The PDK used here is ASAP7 with modified .lib files: the timing, capacitance and power values were changed, while the .lef, .gds and wire RC files are unchanged. All results below are for the modified .lib, and differ from what the original PDK gives.

File: src/rtl/regfile_dual_port.sv
// -----------------------------------------------------------------------------
// regfile_dual_port
//
// Purpose:
//   Parametrised register file for the system control path. It has one write
//   port and one independent read port, both of which can be used in the same
//   cycle.
//   - The read is registered and comes with a one-cycle valid strobe.
//   - WR_PROTECT makes chosen entries read-only from the write port.
//   - A rejected access (out-of-range address, or a write to a protected
//     entry) raises a one-cycle Addr_Err pulse on the following cycle.
//   - The low NUM_EXPOSED entries are driven combinationally onto REG_OUT.
//
// Parameters:
//   DATA_WIDTH  - bits per entry
//   REG_NUM     - implemented entries (2 .. 2**ADDR_WIDTH)
//   ADDR_WIDTH  - address bits on both ports
//   NUM_EXPOSED - low entries mirrored on REG_OUT (1 .. REG_NUM)
//   WR_PROTECT  - REG_NUM-bit mask; bit i = 1 makes entry i read-only
//
// Ports:
//   CLK           in   clock, rising edge
//   RST           in   asynchronous active-high reset
//   WrEn          in   write request
//   WrAddr        in   write address
//   WrData        in   write data
//   RdEn          in   read request
//   RdAddr        in   read address
//   RdData        out  registered read data (holds when no read is issued)
//   RdData_Valid  out  one-cycle strobe: RdData was updated this cycle
//   Addr_Err      out  one-cycle strobe: previous-cycle access was rejected
//   REG_OUT       out  entry i on bits [i*DATA_WIDTH +: DATA_WIDTH]
//
// Optional feature (macro REGFILE_PARITY_EN):
//   Each entry stores an even-parity bit that is computed from WrData when the
//   entry is written. Every in-range read checks the stored bit and reports a
//   mismatch on Parity_Err, aligned with RdData_Valid. The test input Par_Flip
//   inverts the parity bit that is stored for the entry written in that cycle.
// -----------------------------------------------------------------------------
module regfile_dual_port #(
   parameter int                DATA_WIDTH  = 8,
   parameter int                REG_NUM     = 12,
   parameter int                ADDR_WIDTH  = 4,
   parameter int                NUM_EXPOSED = 6,
   parameter logic [REG_NUM-1:0] WR_PROTECT = '0
) (
   input  logic                              CLK,
   input  logic                              RST,
   input  logic                              WrEn,
   input  logic [ADDR_WIDTH-1:0]             WrAddr,
   input  logic [DATA_WIDTH-1:0]             WrData,
   input  logic                              RdEn,
   input  logic [ADDR_WIDTH-1:0]             RdAddr,
   output logic [DATA_WIDTH-1:0]             RdData,
   output logic                              RdData_Valid,
   output logic                              Addr_Err,
   output logic [NUM_EXPOSED*DATA_WIDTH-1:0] REG_OUT
`ifdef REGFILE_PARITY_EN
   ,
   input  logic                              Par_Flip,
   output logic                              Parity_Err
`endif
);

   // Illegal parameter combinations must stop elaboration.
   if ((NUM_EXPOSED > REG_NUM) || (REG_NUM > (2 ** ADDR_WIDTH)) ||
       (NUM_EXPOSED < 1) || (REG_NUM < 2)) begin : g_param_check
      $error("regfile_dual_port: illegal NUM_EXPOSED/REG_NUM/ADDR_WIDTH combination");
   end

   logic [DATA_WIDTH-1:0] mem_q [REG_NUM];

   logic [DATA_WIDTH-1:0] rd_data_q, rd_data_d;
   logic                  rd_vld_q,  rd_vld_d;
   logic                  addr_err_q, addr_err_d;

   logic [REG_NUM-1:0]    wr_sel;     // one-hot accepted write target
   logic                  wr_hit;     // write address in range and unprotected
   logic                  rd_hit;     // read address in range
   logic [DATA_WIDTH-1:0] rd_word;    // array word at RdAddr, 0 if out of range

   // Address decoding. Each entry is compared explicitly, so an address at or
   // above REG_NUM matches nothing and is treated as out of range.
   always_comb begin
      wr_sel  = '0;
      wr_hit  = 1'b0;
      rd_hit  = 1'b0;
      rd_word = '0;
      for (int i = 0; i < REG_NUM; i++) begin
         if (WrAddr == ADDR_WIDTH'(i) && !WR_PROTECT[i]) begin
            wr_sel[i] = WrEn;
            wr_hit    = 1'b1;
         end
         if (RdAddr == ADDR_WIDTH'(i)) begin
            rd_hit  = 1'b1;
            rd_word = mem_q[i];
         end
      end
   end

   // Write port. The read mux samples mem_q before this edge, so a read of the
   // same address in the same cycle returns the old contents.
   always_ff @(posedge CLK or posedge RST) begin
      if (RST) begin
         for (int i = 0; i < REG_NUM; i++) begin
            mem_q[i] <= '0;
         end
      end else begin
         for (int i = 0; i < REG_NUM; i++) begin
            if (wr_sel[i]) begin
               mem_q[i] <= WrData;
            end
         end
      end
   end

   // Read and error next-state logic. RdData holds its last value when no read
   // is issued.
   always_comb begin
      rd_data_d  = rd_data_q;
      rd_vld_d   = 1'b0;
      addr_err_d = (WrEn && !wr_hit) || (RdEn && !rd_hit);
      if (RdEn) begin
         rd_data_d = rd_word;
         rd_vld_d  = 1'b1;
      end
   end

   always_ff @(posedge CLK or posedge RST) begin
      if (RST) begin
         rd_data_q  <= '0;
         rd_vld_q   <= 1'b0;
         addr_err_q <= 1'b0;
      end else begin
         rd_data_q  <= rd_data_d;
         rd_vld_q   <= rd_vld_d;
         addr_err_q <= addr_err_d;
      end
   end

   assign RdData       = rd_data_q;
   assign RdData_Valid = rd_vld_q;
   assign Addr_Err     = addr_err_q;

   for (genvar g = 0; g < NUM_EXPOSED; g++) begin : g_expose
      assign REG_OUT[g*DATA_WIDTH +: DATA_WIDTH] = mem_q[g];
   end

`ifdef REGFILE_PARITY_EN
   logic [REG_NUM-1:0] par_q;
   logic               par_err_q, par_err_d;
   logic               rd_par_bad;

   // The stored bit makes the data plus parity even, so for a healthy entry it
   // equals the XOR reduction of the data.
   always_ff @(posedge CLK or posedge RST) begin
      if (RST) begin
         par_q <= '0;
      end else begin
         for (int i = 0; i < REG_NUM; i++) begin
            if (wr_sel[i]) begin
               par_q[i] <= (^WrData) ^ Par_Flip;
            end
         end
      end
   end

   always_comb begin
      rd_par_bad = 1'b0;
      for (int i = 0; i < REG_NUM; i++) begin
         if (RdAddr == ADDR_WIDTH'(i)) begin
            rd_par_bad = (^mem_q[i]) ^ par_q[i];
         end
      end
      par_err_d = RdEn && rd_hit && rd_par_bad;
   end

   always_ff @(posedge CLK or posedge RST) begin
      if (RST) begin
         par_err_q <= 1'b0;
      end else begin
         par_err_q <= par_err_d;
      end
   end

   assign Parity_Err = par_err_q;
`endif

endmodule

File: config.mk
export PLATFORM = asap7
export DESIGN_NAME = regfile_dual_port
export DESIGN_NICKNAME = d
export VERILOG_FILES = /design/src/rtl/regfile_dual_port.sv
export SDC_FILE = /design/constraint.sdc
export NUM_CORES = 1
export LEC_CHECK = 0
export BUFFER_PORTS_ARGS = -buffer_cell BUFx2_ASAP7_75t_R
export CORE_MARGIN = 1.2
export CORE_UTILIZATION = 33
export CORNER = TC
export DETAILED_ROUTE_END_ITERATION = 12
export SYNTH_ARGS = -nofsm -noshare
export SYNTH_HDL_FRONTEND = slang
export SYNTH_SLANG_ARGS = --single-unit
export TC_NLDM_LIB_FILES = /design/modified/asap7sc7p5t_AO_RVT_TT_nldm_211120.lib /design/modified/asap7sc7p5t_INVBUF_RVT_TT_nldm_220122.lib /design/modified/asap7sc7p5t_OA_RVT_TT_nldm_211120.lib /design/modified/asap7sc7p5t_SIMPLE_RVT_TT_nldm_211120.lib /design/modified/asap7sc7p5t_SEQ_RVT_TT_nldm_220123.lib
export TNS_END_PERCENT = 5
File: constraint.sdc
# times in ps, capacitances in fF
create_clock -name CLK -period 702 [get_ports CLK]
set_input_delay 140.4 -clock CLK [delete_from_list [all_inputs] [get_ports CLK]]
set_output_delay 140.4 -clock CLK [all_outputs]
set_load 5 [all_outputs]
File: asap7_excerpts/config.mk
# From asap7/config.mk (excerpt)
# The design's config.mk overrides what is set with ?=.
export DONT_USE_CELLS          = *x1p*_ASAP7* *xp*_ASAP7*
export DONT_USE_CELLS          += SDF* ICG*
export IO_PLACER_H             ?= M4
export IO_PLACER_V             ?= M5
export PLACE_DENSITY ?= 0.60
export MIN_ROUTING_LAYER       ?= M2
export MIN_CLK_ROUTING_LAYER   ?= M4
export MAX_ROUTING_LAYER       ?= M7
File: asap7_excerpts/tech.lef
# From asap7/lef/asap7_tech_1x_201209.lef (excerpt)
LAYER M2
  TYPE ROUTING ;
  DIRECTION HORIZONTAL ;
  WIDTH 0.018 ;
  PITCH 0.045 0.036 ;
END M2
LAYER M3
  TYPE ROUTING ;
  DIRECTION VERTICAL ;
  PITCH 0.036 ;
  WIDTH 0.018 ;
END M3
LAYER M4
  TYPE ROUTING ;
  DIRECTION HORIZONTAL ;
  PITCH 0.048 ;
  WIDTH 0.024 ;
END M4
LAYER M5
  TYPE ROUTING ;
  DIRECTION VERTICAL ;
  PITCH 0.048 ;
  WIDTH 0.024 ;
END M5
LAYER M6
  TYPE ROUTING ;
  DIRECTION HORIZONTAL ;
  PITCH 0.064 ;
  WIDTH 0.032 ;
END M6
LAYER M7
  TYPE ROUTING ;
  DIRECTION VERTICAL ;
  PITCH 0.064 ;
  WIDTH 0.032 ;
  TYPE ROUTING ;
  DIRECTION VERTICAL ;
END M7
# From asap7/lef/asap7sc7p5t_28_R_1x_220121a.lef (excerpt)
SITE asap7sc7p5t
  CLASS CORE ;
  SIZE 0.054 BY 0.270 ;
END asap7sc7p5t
File: asap7_excerpts/setRC.tcl
# From asap7/setRC.tcl (excerpt)
# kohm/um and fF/um, for estimates until the routed wires are extracted.
set_layer_rc -layer M2 -resistance 4.62311E-02 -capacitance 1.84542E-01
set_layer_rc -layer M3 -resistance 3.63251E-02 -capacitance 1.53955E-01
set_layer_rc -layer M4 -resistance 2.03083E-02 -capacitance 1.89434E-01
set_layer_rc -layer M5 -resistance 1.93005E-02 -capacitance 1.71593E-01
set_layer_rc -layer M6 -resistance 1.18619E-02 -capacitance 1.76146E-01
set_layer_rc -layer M7 -resistance 1.25311E-02 -capacitance 1.47030E-01
set_wire_rc -signal -resistance 3.23151E-02 -capacitance 1.73323E-01
set_wire_rc -clock -resistance 5.13971E-02 -capacitance 1.44549E-01
File: asap7_excerpts/modified/cells.lib
/* modified .lib: these are not the original PDK's values */
/* An excerpt, not the whole library; the values are the modified ones that the flow read. Cells:
   for some kinds of gate, the type with the most instances after synthesis of the first run. Some
   cells of the worst setup path after layout of the first run are included. Delay tables are given
   for some arcs of that path, cut to the rows and columns near its slews and loads. Where several
   tables fit an arc's edges, the slowest sets its delay; tables that set no delay on this path are
   left out. Further tables are examples, with their first few index points only. All files have the
   units and conditions of the first. Everything else is left out. */
/* /design/modified/asap7sc7p5t_AO_RVT_TT_nldm_211120.lib (modified) */
library (asap7sc7p5t_AO_RVT_TT_nldm_211120) {
  delay_model : table_lookup;
  capacitive_load_unit (1,ff);
  leakage_power_unit : "1pW";
  time_unit : "1ps";
  voltage_unit : "1V";
  nom_voltage : 0.7;
  lu_table_template (delay_template_7x7_x1) {
    variable_1 : input_net_transition;
    variable_2 : total_output_net_capacitance;
  }
  cell (AO21x1_ASAP7_75t_R) {
    area : 0.08748;
    leakage_power () {
      value : 175.933;
    }
    pin (Y) {
      direction : output;
      function : "(A1 * A2) + (B)";
      timing () {
        related_pin : "A2";
        timing_sense : positive_unate;
        timing_type : combinational;
        cell_fall (delay_template_7x7_x1) {
          index_1 ("10, 20, 40");
          index_2 ("1.44, 2.88, 5.76");
          values ( \
            "19.1396, 23.3429, 31.2582", \
            "21.6073, 25.8857, 33.8146", \
            "25.7621, 30.1894, 38.1415" \
          );
        }
      }
    }
    pin (A1) {
      direction : input;
      capacitance : 0.611627;
    }
    pin (A2) {
      direction : input;
      capacitance : 0.627022;
    }
    pin (B) {
      direction : input;
      capacitance : 0.627811;
    }
  }
}
/* /design/modified/asap7sc7p5t_INVBUF_RVT_TT_nldm_220122.lib (modified) */
library (asap7sc7p5t_INVBUF_RVT_TT_nldm_211120) {
  lu_table_template (delay_template_7x7_x1) {
    variable_1 : input_net_transition;
    variable_2 : total_output_net_capacitance;
  }
  cell (BUFx2_ASAP7_75t_R) {
    area : 0.0729;
    leakage_power () {
      value : 285.13;
    }
    pin (Y) {
      direction : output;
      function : "A";
      timing () {
        related_pin : "A";
        timing_sense : positive_unate;
        timing_type : combinational;
        cell_rise (delay_template_7x7_x1) {
          index_1 ("5, 10");
          index_2 ("11.52, 23.04, 46.08");
          values ( \
            "27.4449, 43.9005, 76.7347", \
            "28.7196, 45.1571, 77.9954" \
          );
        }
      }
    }
    pin (A) {
      direction : input;
      capacitance : 0.678534;
    }
  }
  cell (INVx1_ASAP7_75t_R) {
    area : 0.04374;
    leakage_power () {
      value : 49.624;
    }
    pin (Y) {
      direction : output;
      function : "!A";
    }
    pin (A) {
      direction : input;
      capacitance : 0.595131;
    }
  }
  cell (INVx3_ASAP7_75t_R) {
    area : 0.0729;
    pin (Y) {
      direction : output;
      function : "!A";
      timing () {
        related_pin : "A";
        timing_sense : negative_unate;
        timing_type : combinational;
        cell_fall (delay_template_7x7_x1) {
          index_1 ("80, 160");
          index_2 ("11.52, 23.04, 46.08");
          values ( \
            "44.1091, 63.3787, 92.7117", \
            "59.4348, 86.0805, 125.022" \
          );
        }
      }
    }
    pin (A) {
      direction : input;
      capacitance : 1.69619;
    }
  }
}
/* /design/modified/asap7sc7p5t_OA_RVT_TT_nldm_211120.lib (modified) */
library (asap7sc7p5t_OA_RVT_TT_nldm_211120) {
  lu_table_template (delay_template_7x7_x1) {
    variable_1 : input_net_transition;
    variable_2 : total_output_net_capacitance;
  }
  power_lut_template (power_template_7x7_x1) {
    variable_1 : input_transition_time;
    variable_2 : total_output_net_capacitance;
  }
  cell (OA21x2_ASAP7_75t_R) {
    area : 0.10206;
    leakage_power () {
      value : 332.527;
    }
    pin (Y) {
      direction : output;
      function : "(A1 * B) + (A2 * B)";
      internal_power () {
        related_pin : "B";
        when : "(!A1 * A2)";
        rise_power (power_template_7x7_x1) {
          index_1 ("5, 10");
          index_2 ("1.44, 2.88, 5.76");
          values ( \
            "0.151036, 0.158335, 0.16574", \
            "0.147816, 0.154895, 0.162489" \
          );
        }
      }
    }
    pin (A1) {
      direction : input;
      capacitance : 0.709996;
    }
    pin (A2) {
      direction : input;
      capacitance : 0.74866;
    }
    pin (B) {
      direction : input;
      capacitance : 0.732997;
    }
  }
  cell (OAI21x1_ASAP7_75t_R) {
    area : 0.11664;
    pin (Y) {
      direction : output;
      function : "(!A1 * !A2) + (!B)";
      timing () {
        related_pin : "B";
        timing_sense : negative_unate;
        timing_type : combinational;
        when : "(!A1 * A2)";
        cell_rise (delay_template_7x7_x1) {
          index_1 ("10, 20");
          index_2 ("0.72, 1.44");
          values ( \
            "8.13471, 9.87115", \
            "10.7646, 13.1359" \
          );
        }
      }
    }
    pin (A1) {
      direction : input;
      capacitance : 1.42387;
    }
    pin (A2) {
      direction : input;
      capacitance : 1.2192;
    }
    pin (B) {
      direction : input;
      capacitance : 1.60088;
    }
  }
}
/* /design/modified/asap7sc7p5t_SIMPLE_RVT_TT_nldm_211120.lib (modified) */
library (asap7sc7p5t_SIMPLE_RVT_TT_nldm_211120) {
  lu_table_template (delay_template_7x7_x1) {
    variable_1 : input_net_transition;
    variable_2 : total_output_net_capacitance;
  }
  power_lut_template (power_template_7x7_x1) {
    variable_1 : input_transition_time;
    variable_2 : total_output_net_capacitance;
  }
  cell (AND3x1_ASAP7_75t_R) {
    area : 0.08748;
    leakage_power () {
      value : 121.92;
    }
    pin (Y) {
      direction : output;
      function : "(A * B * C)";
      timing () {
        related_pin : "A";
        timing_sense : positive_unate;
        timing_type : combinational;
        cell_rise (delay_template_7x7_x1) {
          index_1 ("5, 10");
          index_2 ("0.72, 1.44");
          values ( \
            "17.5226, 20.5485", \
            "18.5592, 21.623" \
          );
        }
      }
    }
    pin (A) {
      direction : input;
      capacitance : 0.613345;
    }
    pin (B) {
      direction : input;
      capacitance : 0.575136;
    }
    pin (C) {
      direction : input;
      capacitance : 0.574382;
    }
  }
  cell (NAND2x1_ASAP7_75t_R) {
    area : 0.08748;
    leakage_power () {
      value : 139.59;
    }
    pin (Y) {
      direction : output;
      function : "(!A) + (!B)";
      timing () {
        related_pin : "A";
        timing_sense : negative_unate;
        timing_type : combinational;
        cell_rise (delay_template_7x7_x1) {
          index_1 ("5, 10");
          index_2 ("0.72, 1.44");
          values ( \
            "13.2827, 17.0769", \
            "15.4784, 19.3971" \
          );
        }
      }
      internal_power () {
        related_pin : "B";
        rise_power (power_template_7x7_x1) {
          index_1 ("5, 10, 20");
          index_2 ("0.72, 1.44, 2.88");
          values ( \
            "0.164811, 0.171367, 0.176677", \
            "0.158327, 0.163464, 0.169405", \
            "0.151913, 0.155821, 0.161741" \
          );
        }
      }
    }
    pin (A) {
      direction : input;
      capacitance : 0.930772;
    }
    pin (B) {
      direction : input;
      capacitance : 0.930911;
    }
  }
  cell (NOR2x1_ASAP7_75t_R) {
    area : 0.08748;
    leakage_power () {
      value : 117.35;
    }
    pin (Y) {
      direction : output;
      function : "(!A * !B)";
      timing () {
        related_pin : "A";
        timing_sense : negative_unate;
        timing_type : combinational;
        cell_rise (delay_template_7x7_x1) {
          index_1 ("5, 10, 20");
          index_2 ("0.72, 1.44, 2.88");
          values ( \
            "8.35653, 10.8827, 15.8593", \
            "9.71036, 12.2565, 17.2589", \
            "11.8598, 14.693, 19.7223" \
          );
        }
      }
    }
    pin (A) {
      direction : input;
      capacitance : 1.35184;
    }
    pin (B) {
      direction : input;
      capacitance : 1.37319;
    }
  }
  cell (OR3x1_ASAP7_75t_R) {
    area : 0.08748;
    leakage_power () {
      value : 177.816;
    }
    pin (Y) {
      direction : output;
      function : "(A) + (B) + (C)";
    }
    pin (A) {
      direction : input;
      capacitance : 0.63883;
    }
    pin (B) {
      direction : input;
      capacitance : 0.597307;
    }
    pin (C) {
      direction : input;
      capacitance : 0.597616;
    }
  }
  cell (OR4x1_ASAP7_75t_R) {
    area : 0.10206;
    pin (Y) {
      direction : output;
      function : "(A) + (B) + (C) + (D)";
      timing () {
        related_pin : "A";
        timing_sense : positive_unate;
        timing_type : combinational;
        cell_fall (delay_template_7x7_x1) {
          index_1 ("80, 160, 320");
          index_2 ("2.88, 5.76, 11.52");
          values ( \
            "54.429, 64.6742, 82.6163", \
            "66.2623, 76.4764, 94.5594", \
            "84.1492, 94.5207, 112.703" \
          );
        }
      }
    }
    pin (A) {
      direction : input;
      capacitance : 0.643869;
    }
    pin (B) {
      direction : input;
      capacitance : 0.596003;
    }
    pin (C) {
      direction : input;
      capacitance : 0.591599;
    }
    pin (D) {
      direction : input;
      capacitance : 0.612611;
    }
  }
  cell (TIEHIx1_ASAP7_75t_R) {
    area : 0.04374;
    leakage_power () {
      value : 1.19249;
    }
    pin (H) {
      direction : output;
      function : "1";
    }
  }
}
/* /design/modified/asap7sc7p5t_SEQ_RVT_TT_nldm_220123.lib (modified) */
library (asap7sc7p5t_SEQ_RVT_TT_nldm_220123) {
  lu_table_template (delay_template_7x7) {
    variable_1 : input_net_transition;
    variable_2 : total_output_net_capacitance;
  }
  power_lut_template (passive_power_template_7x1) {
    variable_1 : input_transition_time;
  }
  cell (DFFASRHQNx1_ASAP7_75t_R) {
    area : 0.37908;
    leakage_power () {
      value : 317.411;
    }
    pin (QN) {
      direction : output;
      function : "IQN";
      timing () {
        related_pin : "CLK";
        timing_sense : non_unate;
        timing_type : rising_edge;
        cell_rise (delay_template_7x7) {
          index_1 ("5, 10, 20");
          index_2 ("0.72, 1.44, 2.88");
          values ( \
            "36.9259, 40.6603, 46.8012", \
            "38.1677, 41.9008, 48.0459", \
            "40.5836, 44.3292, 50.4676" \
          );
        }
      }
    }
    pin (CLK) {
      direction : input;
      capacitance : 0.648059;
      internal_power () {
        when : "(!D * !RESETN * !SETN * !QN)";
        rise_power (passive_power_template_7x1) {
          index_1 ("5, 10");
          values ( \
            "0.178899, 0.176952" \
          );
        }
      }
    }
    pin (D) {
      direction : input;
      capacitance : 0.786351;
    }
    pin (RESETN) {
      direction : input;
      capacitance : 1.03571;
    }
    pin (SETN) {
      direction : input;
      capacitance : 1.51123;
    }
    ff (IQN,IQNN) {
      clear : "!SETN";
      clocked_on : "CLK";
      next_state : "!D";
      preset : "!RESETN";
    }
  }
}
Results with the modified .lib:
# == Yosys cells after proc, flatten, opt, wreduce, memory -nomap -nowiden ==
# Cells that the tools add are included.
# word_totals
romBits,0
out_inout_bits,58
ff_bits,106
inputBits,20
memories,0
latchBits,0
word_cells,93
mem_bits_rw,0
# op_classes
mux,49
multipliers,0
reduce_logical,7
bitwise_logic,0
n_eq_ne,22
order_cmp,0
n_shift,0
add_sub_neg,0
div,0
# op_table
op,count
two-way mux 8 bit,12
two-way mux 1 bit,37
== test 4 x 3 -> 1 bit (second input constant),8
== test 4 bit (second input constant),8
== test 4 x 2 -> 1 bit (second input constant),4
== test 4 x 1 -> 1 bit (second input constant),2
logical NOT 4 bit,2
logical AND 1 bit,2
logical NOT 1 bit,2
logical OR 1 bit,1

# == Depth between registers and ports, before layout ==
# Gate-level depths: netlist of the first run.
# logic_depth
word_depth,16
depth_mapped,7
mapped_depth_nobuf,5

# == Worst setup path before layout of the first run ==
# No wires, ideal clock.
# synth_timing
kind,input to register
from,in RdAddr[3]
to,"reg rd_data_q[0], in the netlist RdData[0]"
cell_stages,7
slack_ps,401.6
t_arrival_ps,281.5
n_path_buf,2
required_ps,683.1
setup_ps,18.9
cell_sequence,BUFx6f > INVx4 > OR4x1 > BUFx2 > OA222x2 > AO21x1 > OAI21x1
# synth_via
elab_chain_cells,13
elab_cells_between_ends,24
cone_classes,eq/ne: 11; mux: 12; reduce/logical: 1
# synth_rtl
element,line,rtl
"start, declared",53,"input logic [ADDR_WIDTH-1:0] RdAddr,"
logical NOT 4 bit,94,if (RdAddr == ADDR_WIDTH'(i)) begin
two-way mux 8 bit (11 in series),94,
two-way mux 8 bit *,94,
"end signal, assigned",135,rd_data_q <= rd_data_d;
"end, declared",73,"logic [DATA_WIDTH-1:0] rd_data_q, rd_data_d;"
# Every way passes the cells marked *; elsewhere a longest branch is shown, timed or not.
# A chain may end at the register's enable or synchronous reset.

# == Worst setup path after layout of the first run ==
# layout_timing
from,in RdAddr[0]
to,"reg rd_data_q[0], in the netlist RdData[0]"
# Same word-level chain as after synthesis.

# == The excerpt's cells in the synthesized netlist of the first run ==
# synth_cell_usage
cell,count,total_area_um2
NAND2x1,108,9.448
DFFASRHQNx1,106,40.182
OA21x2,100,10.206
INVx1,73,3.193
BUFx2,68,4.957
AO21x1,17,1.487
AND3x1,16,1.400
OR3x1,16,1.400
NOR2x1,15,1.312
OAI21x1,8,0.933
OR4x1,4,0.408
INVx3,1,0.073
TIEHIx1,1,0.044
other types (22),100,12.510
all cells,633,87.553

# == Slew, load and delay along the final worst setup path of the first run ==
# Loads are pin plus wire capacitance. Wire resistance can move a delay away from a plain table lookup.
# layout_path_start
kind,input to register
input_arrival_ps,140.4
# layout_arcs
cell,arc,edges,input_wire_delay_ps,in_slew_ps,fanout,load_cap_fF,cell_delay_ps,out_arrival_ps
BUFx2,A -> Y,rise -> rise,0.1,0.2,32,34.47,48.3,188.7
INVx3,A -> Y,rise -> fall,12.6,129.6,18,16.42,61.2,262.5
OR4x1,A -> Y,fall -> fall,5.4,84.8,6,6.73,68.1,336.0
OA222x2,A2 -> Y,fall -> fall,0.6,51.7,1,0.79,40.3,376.8
AO21x1,A2 -> Y,fall -> fall,0.1,12.2,1,1.70,20.4,397.3
OAI21x1,B -> Y,fall -> rise,0.1,14.4,1,0.91,9.8,407.2
# layout_path_end
t_arrival_ps,407.3
required_ps,738.8
slack_ps,331.5

Results with the modified .lib:
==> results of run 1 <==
[critical path: cells and delay by family]
kind	cells	cell delay, ps
AOI/OAI and AO/OA	3	70
buffers and inverters	2	109
and+or+nand+nor	1	68
[Yosys cell counts (2+ instances only)]
| cell | count | area (µm²) |
|---|---|---|
| NAND2x2 | 4 | 0.583 |
| OA222x2 | 3 | 0.525 |
| OR2x2 | 6 | 0.525 |
| OR3x1 | 16 | 1.40 |
| AND2x2 | 8 | 0.700 |
| AO222x2 | 4 | 0.700 |
| OA21x2 | 100 | 10.2 |
| NAND2x1 | 108 | 9.45 |
| INVx1 | 73 | 3.19 |
| OR4x1 | 4 | 0.408 |
| OAI21x1 | 8 | 0.933 |
| AND3x1 | 16 | 1.40 |
| OA31x2 | 2 | 0.437 |
| AOI21x1 | 2 | 0.233 |
| INVx2 | 5 | 0.292 |
| OA22x2 | 3 | 0.437 |
| DFFASRHQNx1 | 106 | 40.2 |
| NOR2x1 | 15 | 1.31 |
| BUFx3 | 17 | 1.49 |
| OA211x2 | 11 | 1.28 |
| AO21x1 | 17 | 1.49 |
| AO32x1 | 5 | 0.583 |
| OAI22x1 | 4 | 0.583 |
| BUFx12f | 5 | 1.31 |
| BUFx2 | 68 | 4.96 |
| OR5x1 | 4 | 0.467 |
| AO221x1 | 8 | 1.17 |
| BUFx6f | 4 | 0.583 |
[sequential cells by signal (all words and copies together) (netlist names)]
register / cells
RdData: 8
REG_OUT: 48
RdData_Valid: 1
Addr_Err: 1
mem_q: 48
[cell families (layout without fill, tap and decap cells)]
kind of cell	after synthesis	count (layout)	share of synthesized area
AND/OR/NAND/NOR	183	183	0.188
buffers and inverters	174	174	0.137
AO/OA/AOI/OAI	169	169	0.215
flip-flops	106	106	0.459
other	1	106	0.000500
[cell type report]
cell class	instances	area [µm²]
tap	118	3.44
tie	106	4.64
clock buffer	10	1.04
inverter	80	3.69
clock inverter	6	0.831
sequential	106	40.2
fill	1309	163
multi-input combinational	352	35.3
timing repair buffer	78	5.76
[through the flow]
| stage | total power, mW | hold slack [ps] | cells | utilization |
|---|---|---|---|---|
| after floorplan | 0.333 | 57.6 | 738 | - |
| after global placement | 0.355 | 59.8 | 840 | 0.361 |
| after detailed placement | 0.356 | 60.8 | 840 | 0.361 |
| after CTS | 0.451 | 60.1 | 856 | 0.368 |
| after global routing | 0.467 | 61.9 | 856 | 0.368 |
| final | 0.449 | 60.2 | 856 | 0.368 |
[report_power, final]
group	total [mW]	switching, mW	internal (mW)	leakage, nW
Clock	0.0976	0.0812	0.0164	3.29
Sequential	0.175	0.0326	0.142	22.4
Combinational	0.177	0.110	0.0663	64.6
Total	0.449	0.224	0.225	90.2
[metal layers]
layer  GRT usage  routed length [µm]  vias up
M7             0                   0        -
M6             0                   0        0
M5        0.0178                  51        0
M4        0.0232                 206       52
M3         0.132                 947      336
M2         0.179                 836     3375
M1             -                   -     2115
[how the worst max path moves through the flow]
stage                 to       from  cells past startpoint
5_1_grt        RdData[0]  RdAddr[0]                      6
3_5_place_dp   RdData[0]  RdAddr[0]                      6
2_1_floorplan   Addr_Err        RST                      1
3_3_place_gp   RdData[0]  RdAddr[0]                      6
4_1_cts        RdData[0]  RdAddr[0]                      6
6_report       RdData[0]  RdAddr[0]                      6
==> results.py, run 1 <==
metrics = {
    "outcome": {
        "outcome": "completed",
    },
    "global_routing": {
        "first_global_vias": 5148,
        "grt-ovfl-total": 0,
        "track_usage": 0.0715,
        "grt_start_max_net_pins": 107,
        "grt_first_pass_wirelength_um": 3050,
    },
    "cts": {
        "clock-sinks": 106,
        "cts_tree": "done",
        "clk_latency_ps": 54,
        "cts_htree_levels": 3,
        "cts_setup_buffers": 0,
        "cts_root_buf": "BUFx4",
        "postCtsHoldBufs": 0,
        "cts_buffer_depth": 2,
        "path_clk_slew_ps": 29,
        "cts_inserted_buffers": 9,
        "cts_resized": 0,
    },
    "timing": {
        "finalCriticalPeriod_ps": 371,
        "worst_pin_slew_ps": 260,
        "hold_violations": 0,
        "fin_ws_ps": 331,
        "rsz0062_at_grt": "false",
        "finalSetupViolations": 0,
        "slew_headroom": 0.186,
        "clock_skew_ps": 5.61,
        "tns_ps": 0,
        "slew_violations": 0,
        "clock.fmax_mhz": 2700,
        "finalCritPeriodShare": 0.528,
    },
    "synthesis": {
        "syn_area_um2": 87.6,
        "async_flop_share": 1.00,
        "synth_ff_type": "DFFASRHQNx1",
        "syn_inst": 633,
        "ys_ff_latch": 106,
        "ys_seq_area_frac": 0.459,
        "yosysUniqueCellTypes": 35,
        "syn_area_per_cell_um2": 0.138,
        "yosys_warnings": 1,
    },
    "layout": {
        "final_common_cell": "NAND2x1",
        "drive_gt1_frac": 0.332,
        "layout_common_cells": "NAND2x1 (108), DFFASRHQNx1 (106), TIEHIx1 (106)",
        "diodes": 0,
        "nNetsFinal": 753,
        "syn2layout_area_growth_pct": 8.41,
        "final_area_um2": 94.9,
    },
    "critical_path": {
        "end_kind": "flop",
        "cp-start-kind": "primary input",
        "cp_cell_sequence": "BUFx2, INVx3, OR4x1, OA222x2, AO21x1, OAI21x1",
        "crit_arrival_ps": 407,
        "rrSetupSlack_ps": 498,
        "r2r_cells": 5,
        "slowest_delay_ps": 68,
        "worstPathRequired_ps": 739,
        "slowest_stage": "OR4x1",
        "r2r_end": "RdData[7]",
        "crit_fanout": 32,
        "crit_type": "primary input to flop",
        "r2r_start": "REG_OUT[47]",
    },
    "route": {
        "drtIter0Drc": 124,
        "routed_wl_um": 2040,
        "wl_per_cell_um": 2.38,
        "vias_per_cell": 6.87,
        "post-route-drc-count": 0,
        "vias": 5878,
        "firstDrtPassIters": 4,
        "ant_nets": 0,
    },
    "worst_hold_path": {
        "min_to": "RdData[3]",
        "hold_path_depth": 2,
        "min_path_type": "flop to flop",
        "holdCritStartpoint": "RdData[3]",
    },
    "floorplan": {
        "initial_core_util": 0.339,
        "die_x_um": 18.7,
        "coreArea_um2": 258,
        "dieHeight_um": 18.7,
        "rows": 59,
        "die-area_um2": 349,
        "pin_count": 78,
    },
    "placement": {
        "placed_cell_area_um2": 93.0,
        "dp_hpwl_um": 1460,
        "gp_congestion": 0.544,
        "io_buffer_count": 77,
        "pre_cts_ws_ps": 282,
    },
    "pwr": {
        "p_leak_nw": 90.2,
        "ir_worst_vdd_uv": 1170,
        "p_per_area_nw_per_um2": 4730,
    },
    "run": {
        "maxCapViolCount": 0,
    },
}
No activity file was read; power rests on OpenSTA's default activity.
==> run 2, diff against run 1 <==
--- a/config.mk
+++ b/config.mk
@@ -5,6 +5,7 @@
 export SDC_FILE = /design/constraint.sdc
 export NUM_CORES = 1
 export LEC_CHECK = 0
+export ABC_AREA = 1
 export BUFFER_PORTS_ARGS = -buffer_cell BUFx2_ASAP7_75t_R
 export CORE_MARGIN = 1.2
 export CORE_UTILIZATION = 33
==> constraint.sdc (replaced) <==
# times in ps, capacitances in fF
create_clock -name CLK -period 300 [get_ports CLK]
set_input_delay 60 -clock CLK [delete_from_list [all_inputs] [get_ports CLK]]
set_output_delay 60 -clock CLK [all_outputs]
set_load 5 [all_outputs]
Results with the modified .lib:
==> run 2 against run 1 <==
  * Largest power group unchanged
  * Core utilization rose by 1.1 points
  * Die area fell by 2.8%
  * Critical path depth fell by 4
  * Sequential share of layout area barely moved
  * Flip-flop and latch count did not move
==> results.py, run 2 <==
metrics = {
    "outcome": {
        "outcome": "completed",
    },
    "worst_hold_path": {
        "min_path_type": "primary input to flop",
    },
    "timing": {
        "finalCriticalPeriod_ps": 219,
        "clock.fmax_mhz": 4570,
        "finalSetupViolations": 0,
        "worst_pin_slew_ps": 259,
        "slew_violations": 0,
        "hold_violations": 0,
        "tns_ps": 0,
        "slew_headroom": 0.191,
        "clock_skew_ps": 4.97,
        "finalCritPeriodShare": 0.729,
        "rsz0062_at_grt": "false",
    },
    "synthesis": {
        "synth-xor-area-share": 0,
        "yosysUniqueCellTypes": 27,
        "async_flop_share": 1.00,
        "ys_ff_latch": 106,
        "yosys-top-cells-count": "NOR2x1 (109), DFFASRHQNx1 (106), AO21x1 (98)",
        "synth_top_cell_by_area": "DFFASRHQNx1",
        "yosys_warnings": 1,
        "syn_area_per_cell_um2": 0.133,
        "synth-simple-area-share": 0.214,
        "syn_inst": 639,
        "ys_seq_area_frac": 0.474,
        "syn_area_um2": 84.8,
        "synth_comb_area_leader": "simple AND/OR/NAND/NOR gates",
        "synthAdderAreaFrac": 0,
        "synth_ff_type": "DFFASRHQNx1",
        "synth_area_leaders": "DFFASRHQNx1 (47%), NOR2x1 (11%), AO21x1 (10%)",
        "yosys.area.top_type_share": 0.474,
        "yosysMostFrequentCell": "NOR2x1",
        "synth-compound-area-share": 0.191,
    },
    "placement": {
        "io_buffer_count": 77,
        "dp_hpwl_um": 1440,
        "gp_congestion": 0.543,
        "placed_cell_area_um2": 93.2,
    },
    "global_routing": {
        "grt-ovfl-total": 0,
        "first_global_vias": 5106,
        "grt_first_pass_wirelength_um": 3040,
        "grt_start_max_net_pins": 107,
        "track_usage": 0.0719,
    },
    "route": {
        "wl_m2_um": 821,
        "vias_per_cell": 6.53,
        "wl_per_cell_um": 2.29,
        "firstDrtPassIters": 2,
        "routed_wl_um": 2010,
        "ant_nets": 0,
        "wl_m3_um": 987,
        "drtIter0Drc": 114,
        "wl_m4_um": 141,
        "post-route-drc-count": 0,
        "vias": 5744,
    },
    "critical_path": {
        "worstPathRequired_ps": 240,
        "crit_fanout": 2,
        "crit_arrival_ps": 159,
        "crit_type": "flop to output port",
        "end_kind": "output port",
        "cp-start-kind": "flop",
    },
    "cts": {
        "path_clk_slew_ps": 28,
        "clk_latency_ps": 53,
        "cts_root_buf": "BUFx4",
        "clock-sinks": 106,
        "cts_inserted_buffers": 9,
        "postCtsHoldBufs": 0,
        "cts_setup_buffers": 0,
        "cts_resized": 0,
        "cts_buffer_depth": 2,
        "cts_tree": "done",
        "cts_htree_levels": 3,
    },
    "pwr": {
        "p_leak_nw": 78.6,
        "intPower_mw": 0.492,
        "pwr-share-seq": 0.389,
        "p_per_area_nw_per_um2": 11100,
        "power.share.clock": 0.214,
        "switching_share": 0.533,
        "ir_worst_vdd_uv": 3650,
        "switchingPower_mw": 0.561,
        "p_comb_frac": 0.397,
    },
    "layout": {
        "syn2layout_area_growth_pct": 11.9,
        "regArea_um2": 40.2,
        "fin_util": 0.379,
        "diodes": 0,
        "nNetsFinal": 779,
        "multi_input_area_um2": 34.4,
        "drive_gt1_frac": 0.192,
        "layout_common_cells": "NOR2x1 (109), DFFASRHQNx1 (106), TIEHIx1 (106)",
        "final_area_um2": 94.8,
        "final_common_cell": "NOR2x1",
        "layout.filler_cells": 1286,
    },
    "run": {
        "maxCapViolCount": 0,
    },
    "floorplan": {
        "dieHeight_um": 18.4,
        "initial_core_util": 0.339,
        "pin_count": 78,
        "die_x_um": 18.4,
        "rows": 58,
        "die-area_um2": 340,
        "coreArea_um2": 250,
    },
}
run 2: worst max-delay path, cell delays in order (launching register included):
cell and delay, ps:
DFFASRHQNx1 52, INVx1 28, BUFx2 25
run 2: per-stage QoR:
stage          std cells  power [mW]  hold slack (ps)  setup slack, ps
3_3_place_gp         864       0.833             58.5             53.5
3_5_place_dp         864       0.835             58.2             51.4
5_1_grt              880        1.10             26.8             74.1
2_1_floorplan        744       0.777             52.5             5.80
4_1_cts              880        1.06             28.0             80.2
6_report             880        1.05             28.3             81.3
run 2: layout make-up:
| cell class | count | share of cell area |
|---|---|---|
| timing repair buffer | 83 | 0.0659 |
| clock inverter | 7 | 0.00753 |
| multi-input combinational | 359 | 0.363 |
| inverter | 94 | 0.0460 |
| tap | 116 | 0.0357 |
| clock buffer | 9 | 0.00968 |
| sequential | 106 | 0.424 |
| tie | 106 | 0.0489 |
run 2: final timing paths:
check | start | to | slack, ps | cells past startpoint
worst max-delay path | REG_OUT[40] | REG_OUT[40] | 81 | 2
max in group asynchronous | RST | REG_OUT[13] | 187 | 3
worst max register to register | REG_OUT[2] | RdData[2] | 125 | 7
worst min-delay path | WrAddr[3] | Addr_Err | 28 | 2
min in group asynchronous | RST | mem_q[1] | 32 | 3
worst min register to register | RdData[0] | RdData[0] | 57 | 3
run 2: power by group through the flow:
stage                     registers, mW  logic [mW]  clock network [mW]
after global placement            0.415       0.418                   0
after floorplan                   0.407       0.369                   0
final                             0.409       0.418               0.226
after global routing              0.415       0.440               0.241
after CTS                         0.409       0.421               0.228
after detailed placement          0.415       0.420                   0
run 2: logic make-up (layout without fill, tap and decap cells):
group / after synthesis / count (layout)
AND/OR/NAND/NOR: 203 / 203
buffers and inverters: 173 / 193
AO/OA/AOI/OAI: 156 / 156
flip-flops: 106 / 106
other: 1 / 106
run 2: metal layers:
| metal | share of wire | GRT usage | up-vias |
|---|---|---|---|
| M1 | - | - | 2119 |
| M2 | 0.41 | 0.173 | 3258 |
| M3 | 0.49 | 0.145 | 301 |
| M4 | 0.070 | 0.0140 | 66 |
| M5 | 0.030 | 0.0188 | 0 |
| M6 | 0 | 0 | 0 |
| M7 | 0 | 0 | - |
==> run 3, diff against run 2 <==
--- a/config.mk
+++ b/config.mk
@@ -5,7 +5,7 @@
 export SDC_FILE = /design/constraint.sdc
 export NUM_CORES = 1
 export LEC_CHECK = 0
-export ABC_AREA = 1
+export ABC_AREA = 0
 export BUFFER_PORTS_ARGS = -buffer_cell BUFx2_ASAP7_75t_R
 export CORE_MARGIN = 1.2
 export CORE_UTILIZATION = 33
==> constraint.sdc (replaced) <==
# times in ps, capacitances in fF
create_clock -name CLK -period 185 [get_ports CLK]
set_input_delay 37 -clock CLK [delete_from_list [all_inputs] [get_ports CLK]]
set_output_delay 37 -clock CLK [all_outputs]
set_load 5 [all_outputs]
Results with the modified .lib:
==> run 3 against run 2 <==
  * The flow now finishes with violations (setup timing)
  * Worst setup slack lost 88 ps
  * Combinational power grew 80%
  * Sequential power grew 62%
  * Final cell count grew 7.4%
  * Non-clock buffer count grew 85
  * Count of clock-buffer cells in the layout grew 2
  * Wire length grew 5.8%
  * First-iteration DRC count grew 12%
  * Clock skew grew 0.67 ps
  * Critical path type is now flop to flop
  * Critical endpoint is now RdData[2]
==> results.py, run 3 (synthesis results as in run 1) <==
metrics = {
    "placement": {
        "gp_congestion": 0.568,
        "io_buffer_count": 77,
        "pre_cts_ws_ps": -33.9,
        "dp_hpwl_um": 1590,
    },
    "timing": {
        "worst_pin_slew_ps": 61.4,
        "finalCriticalPeriod_ps": 192,
        "slew_violations": 0,
        "clock.fmax_mhz": 5210,
        "finalCritPeriodShare": 1.04,
        "slew_headroom": 0.808,
        "finalSetupViolations": 2,
        "hold_violations": 0,
        "clock_skew_ps": 5.65,
        "tns_ps": -8.92,
        "fin_ws_ps": -6.90,
        "hold_slack_ps": 4.47,
        "rsz0062_at_grt": "true",
    },
    "route": {
        "vias_per_cell": 6.64,
        "vias": 6273,
        "firstDrtPassIters": 3,
        "wl_per_cell_um": 2.25,
        "ant_nets": 0,
        "drtIter0Drc": 128,
        "post-route-drc-count": 0,
        "routed_wl_um": 2130,
    },
    "pwr": {
        "ir_worst_vdd_uv": 4910,
        "p_per_area_nw_per_um2": 16700,
        "power_mw": 1.77,
        "p_leak_nw": 127,
    },
    "cts": {
        "cts_htree_levels": 3,
        "cts_inserted_buffers": 9,
        "cts_tree": "done",
        "path_clk_slew_ps": 28,
        "cts_buffer_depth": 2,
        "cts_root_buf": "BUFx4",
        "clock-sinks": 106,
        "clk_latency_ps": 52,
    },
    "critical_path": {
        "critPathBufInv": 0,
        "rrSetupSlack_ps": -7,
        "r2r_cells": 5,
        "end_kind": "flop",
        "crit_fanout": 2,
        "critPathMostFrequentCell": "OA21x2",
        "cp-start-kind": "flop",
        "r2r_start": "REG_OUT[34]",
        "crit_start": "REG_OUT[34]",
        "slowest_delay_ps": 50,
        "crit_family": "compound AO/OA/AOI/OAI gates",
        "crit_type": "flop to flop",
        "crit_arrival_ps": 239,
        "slowest_stage": "DFFASRHQNx1",
        "worstPathRequired_ps": 232,
        "cp_cell_sequence": "NAND2x1, OA211x2, OA21x2, OA21x2, OA22x2",
        "cp.depth": 5,
        "r2r_end": "RdData[2]",
    },
    "worst_hold_path": {
        "min_path_type": "primary input to flop",
        "hold_path_depth": 2,
        "holdCritStartpoint": "RdEn",
        "min_to": "RdData_Valid",
    },
    "layout": {
        "layout_common_cells": "NAND2x1 (108), DFFASRHQNx1 (106), TIEHIx1 (106)",
        "diodes": 0,
        "final_common_cell": "NAND2x1",
        "syn2layout_area_growth_pct": 20.5,
        "drive_gt1_frac": 0.443,
        "nNetsFinal": 843,
    },
    "run": {
        "maxCapViolCount": 0,
    },
    "outcome": {
        "outcome": "finished with violations",
        "violations": "setup timing",
    },
    "floorplan": {
        "coreArea_um2": 258,
        "die_x_um": 18.7,
        "die-area_um2": 349,
        "pin_count": 78,
        "dieHeight_um": 18.7,
        "rows": 59,
        "initial_core_util": 0.339,
    },
    "global_routing": {
        "grt_first_pass_wirelength_um": 3180,
        "grt_start_max_net_pins": 29,
        "grt-ovfl-total": 0,
        "first_global_vias": 5528,
        "track_usage": 0.0741,
    },
}
run 3: metrics by stage:
stage,area [µm²],instances,util
after floorplan,92.4,738,-
after global placement,102,926,0.395
after detailed placement,102,926,0.395
after CTS,105,944,0.406
after global routing,105,945,0.409
final,105,945,0.409
run 3: repair_timing:
item / 4_1_cts / 5_1_grt
setup buffers: 1 / 1
gates resized for setup: 32 / 40
endpoints found under the setup margin: 21 / 48
hold endpoints to repair: 7 / 0
hold buffers: 2 / 0
gates cloned: 0 / 0
pin swaps: 1 / 1
run 3: worst max path at each step:
stage	end	slack [ps]
3_5_place_dp	RdData[0]	-34
3_3_place_gp	RdData[0]	-33
4_1_cts	RdData[2]	-5
2_1_floorplan	RdData[0]	-3
5_1_grt	RdData[2]	-10
6_report	RdData[2]	-7
run 3: power breakdown:
group / total (mW) / switching (mW) / internal [mW]
Clock: 0.353 / 0.291 / 0.0614
Combinational: 0.751 / 0.454 / 0.297
Sequential: 0.663 / 0.123 / 0.539
Total: 1.77 / 0.868 / 0.897
run 3: layer usage:
metal,vias to the layer above,wire (µm),GRT usage,part of all wire
M7,-,0,0,0
M6,0,0,0,0
M5,0,71,0.0215,0.033
M4,47,170,0.0199,0.080
M3,329,1010,0.142,0.47
M2,3603,877,0.180,0.41
M1,2294,-,-,-
run 3: final cells by class:
| cell class | count | area, µm² |
|---|---|---|
| clock buffer | 11 | 1.11 |
| clock inverter | 4 | 0.816 |
| fill | 1347 | 153 |
| inverter | 80 | 4.21 |
| multi-input combinational | 352 | 35.3 |
| sequential | 106 | 40.2 |
| tap | 118 | 3.44 |
| tie | 106 | 4.64 |
| timing repair buffer | 168 | 15.7 |
run 3: worst register-to-register path, stage by stage (launching register included):
cell and delay, ps:
DFFASRHQNx1 50, NAND2x1 14, OA211x2 40, OA21x2 29
OA21x2 27, OA22x2 28
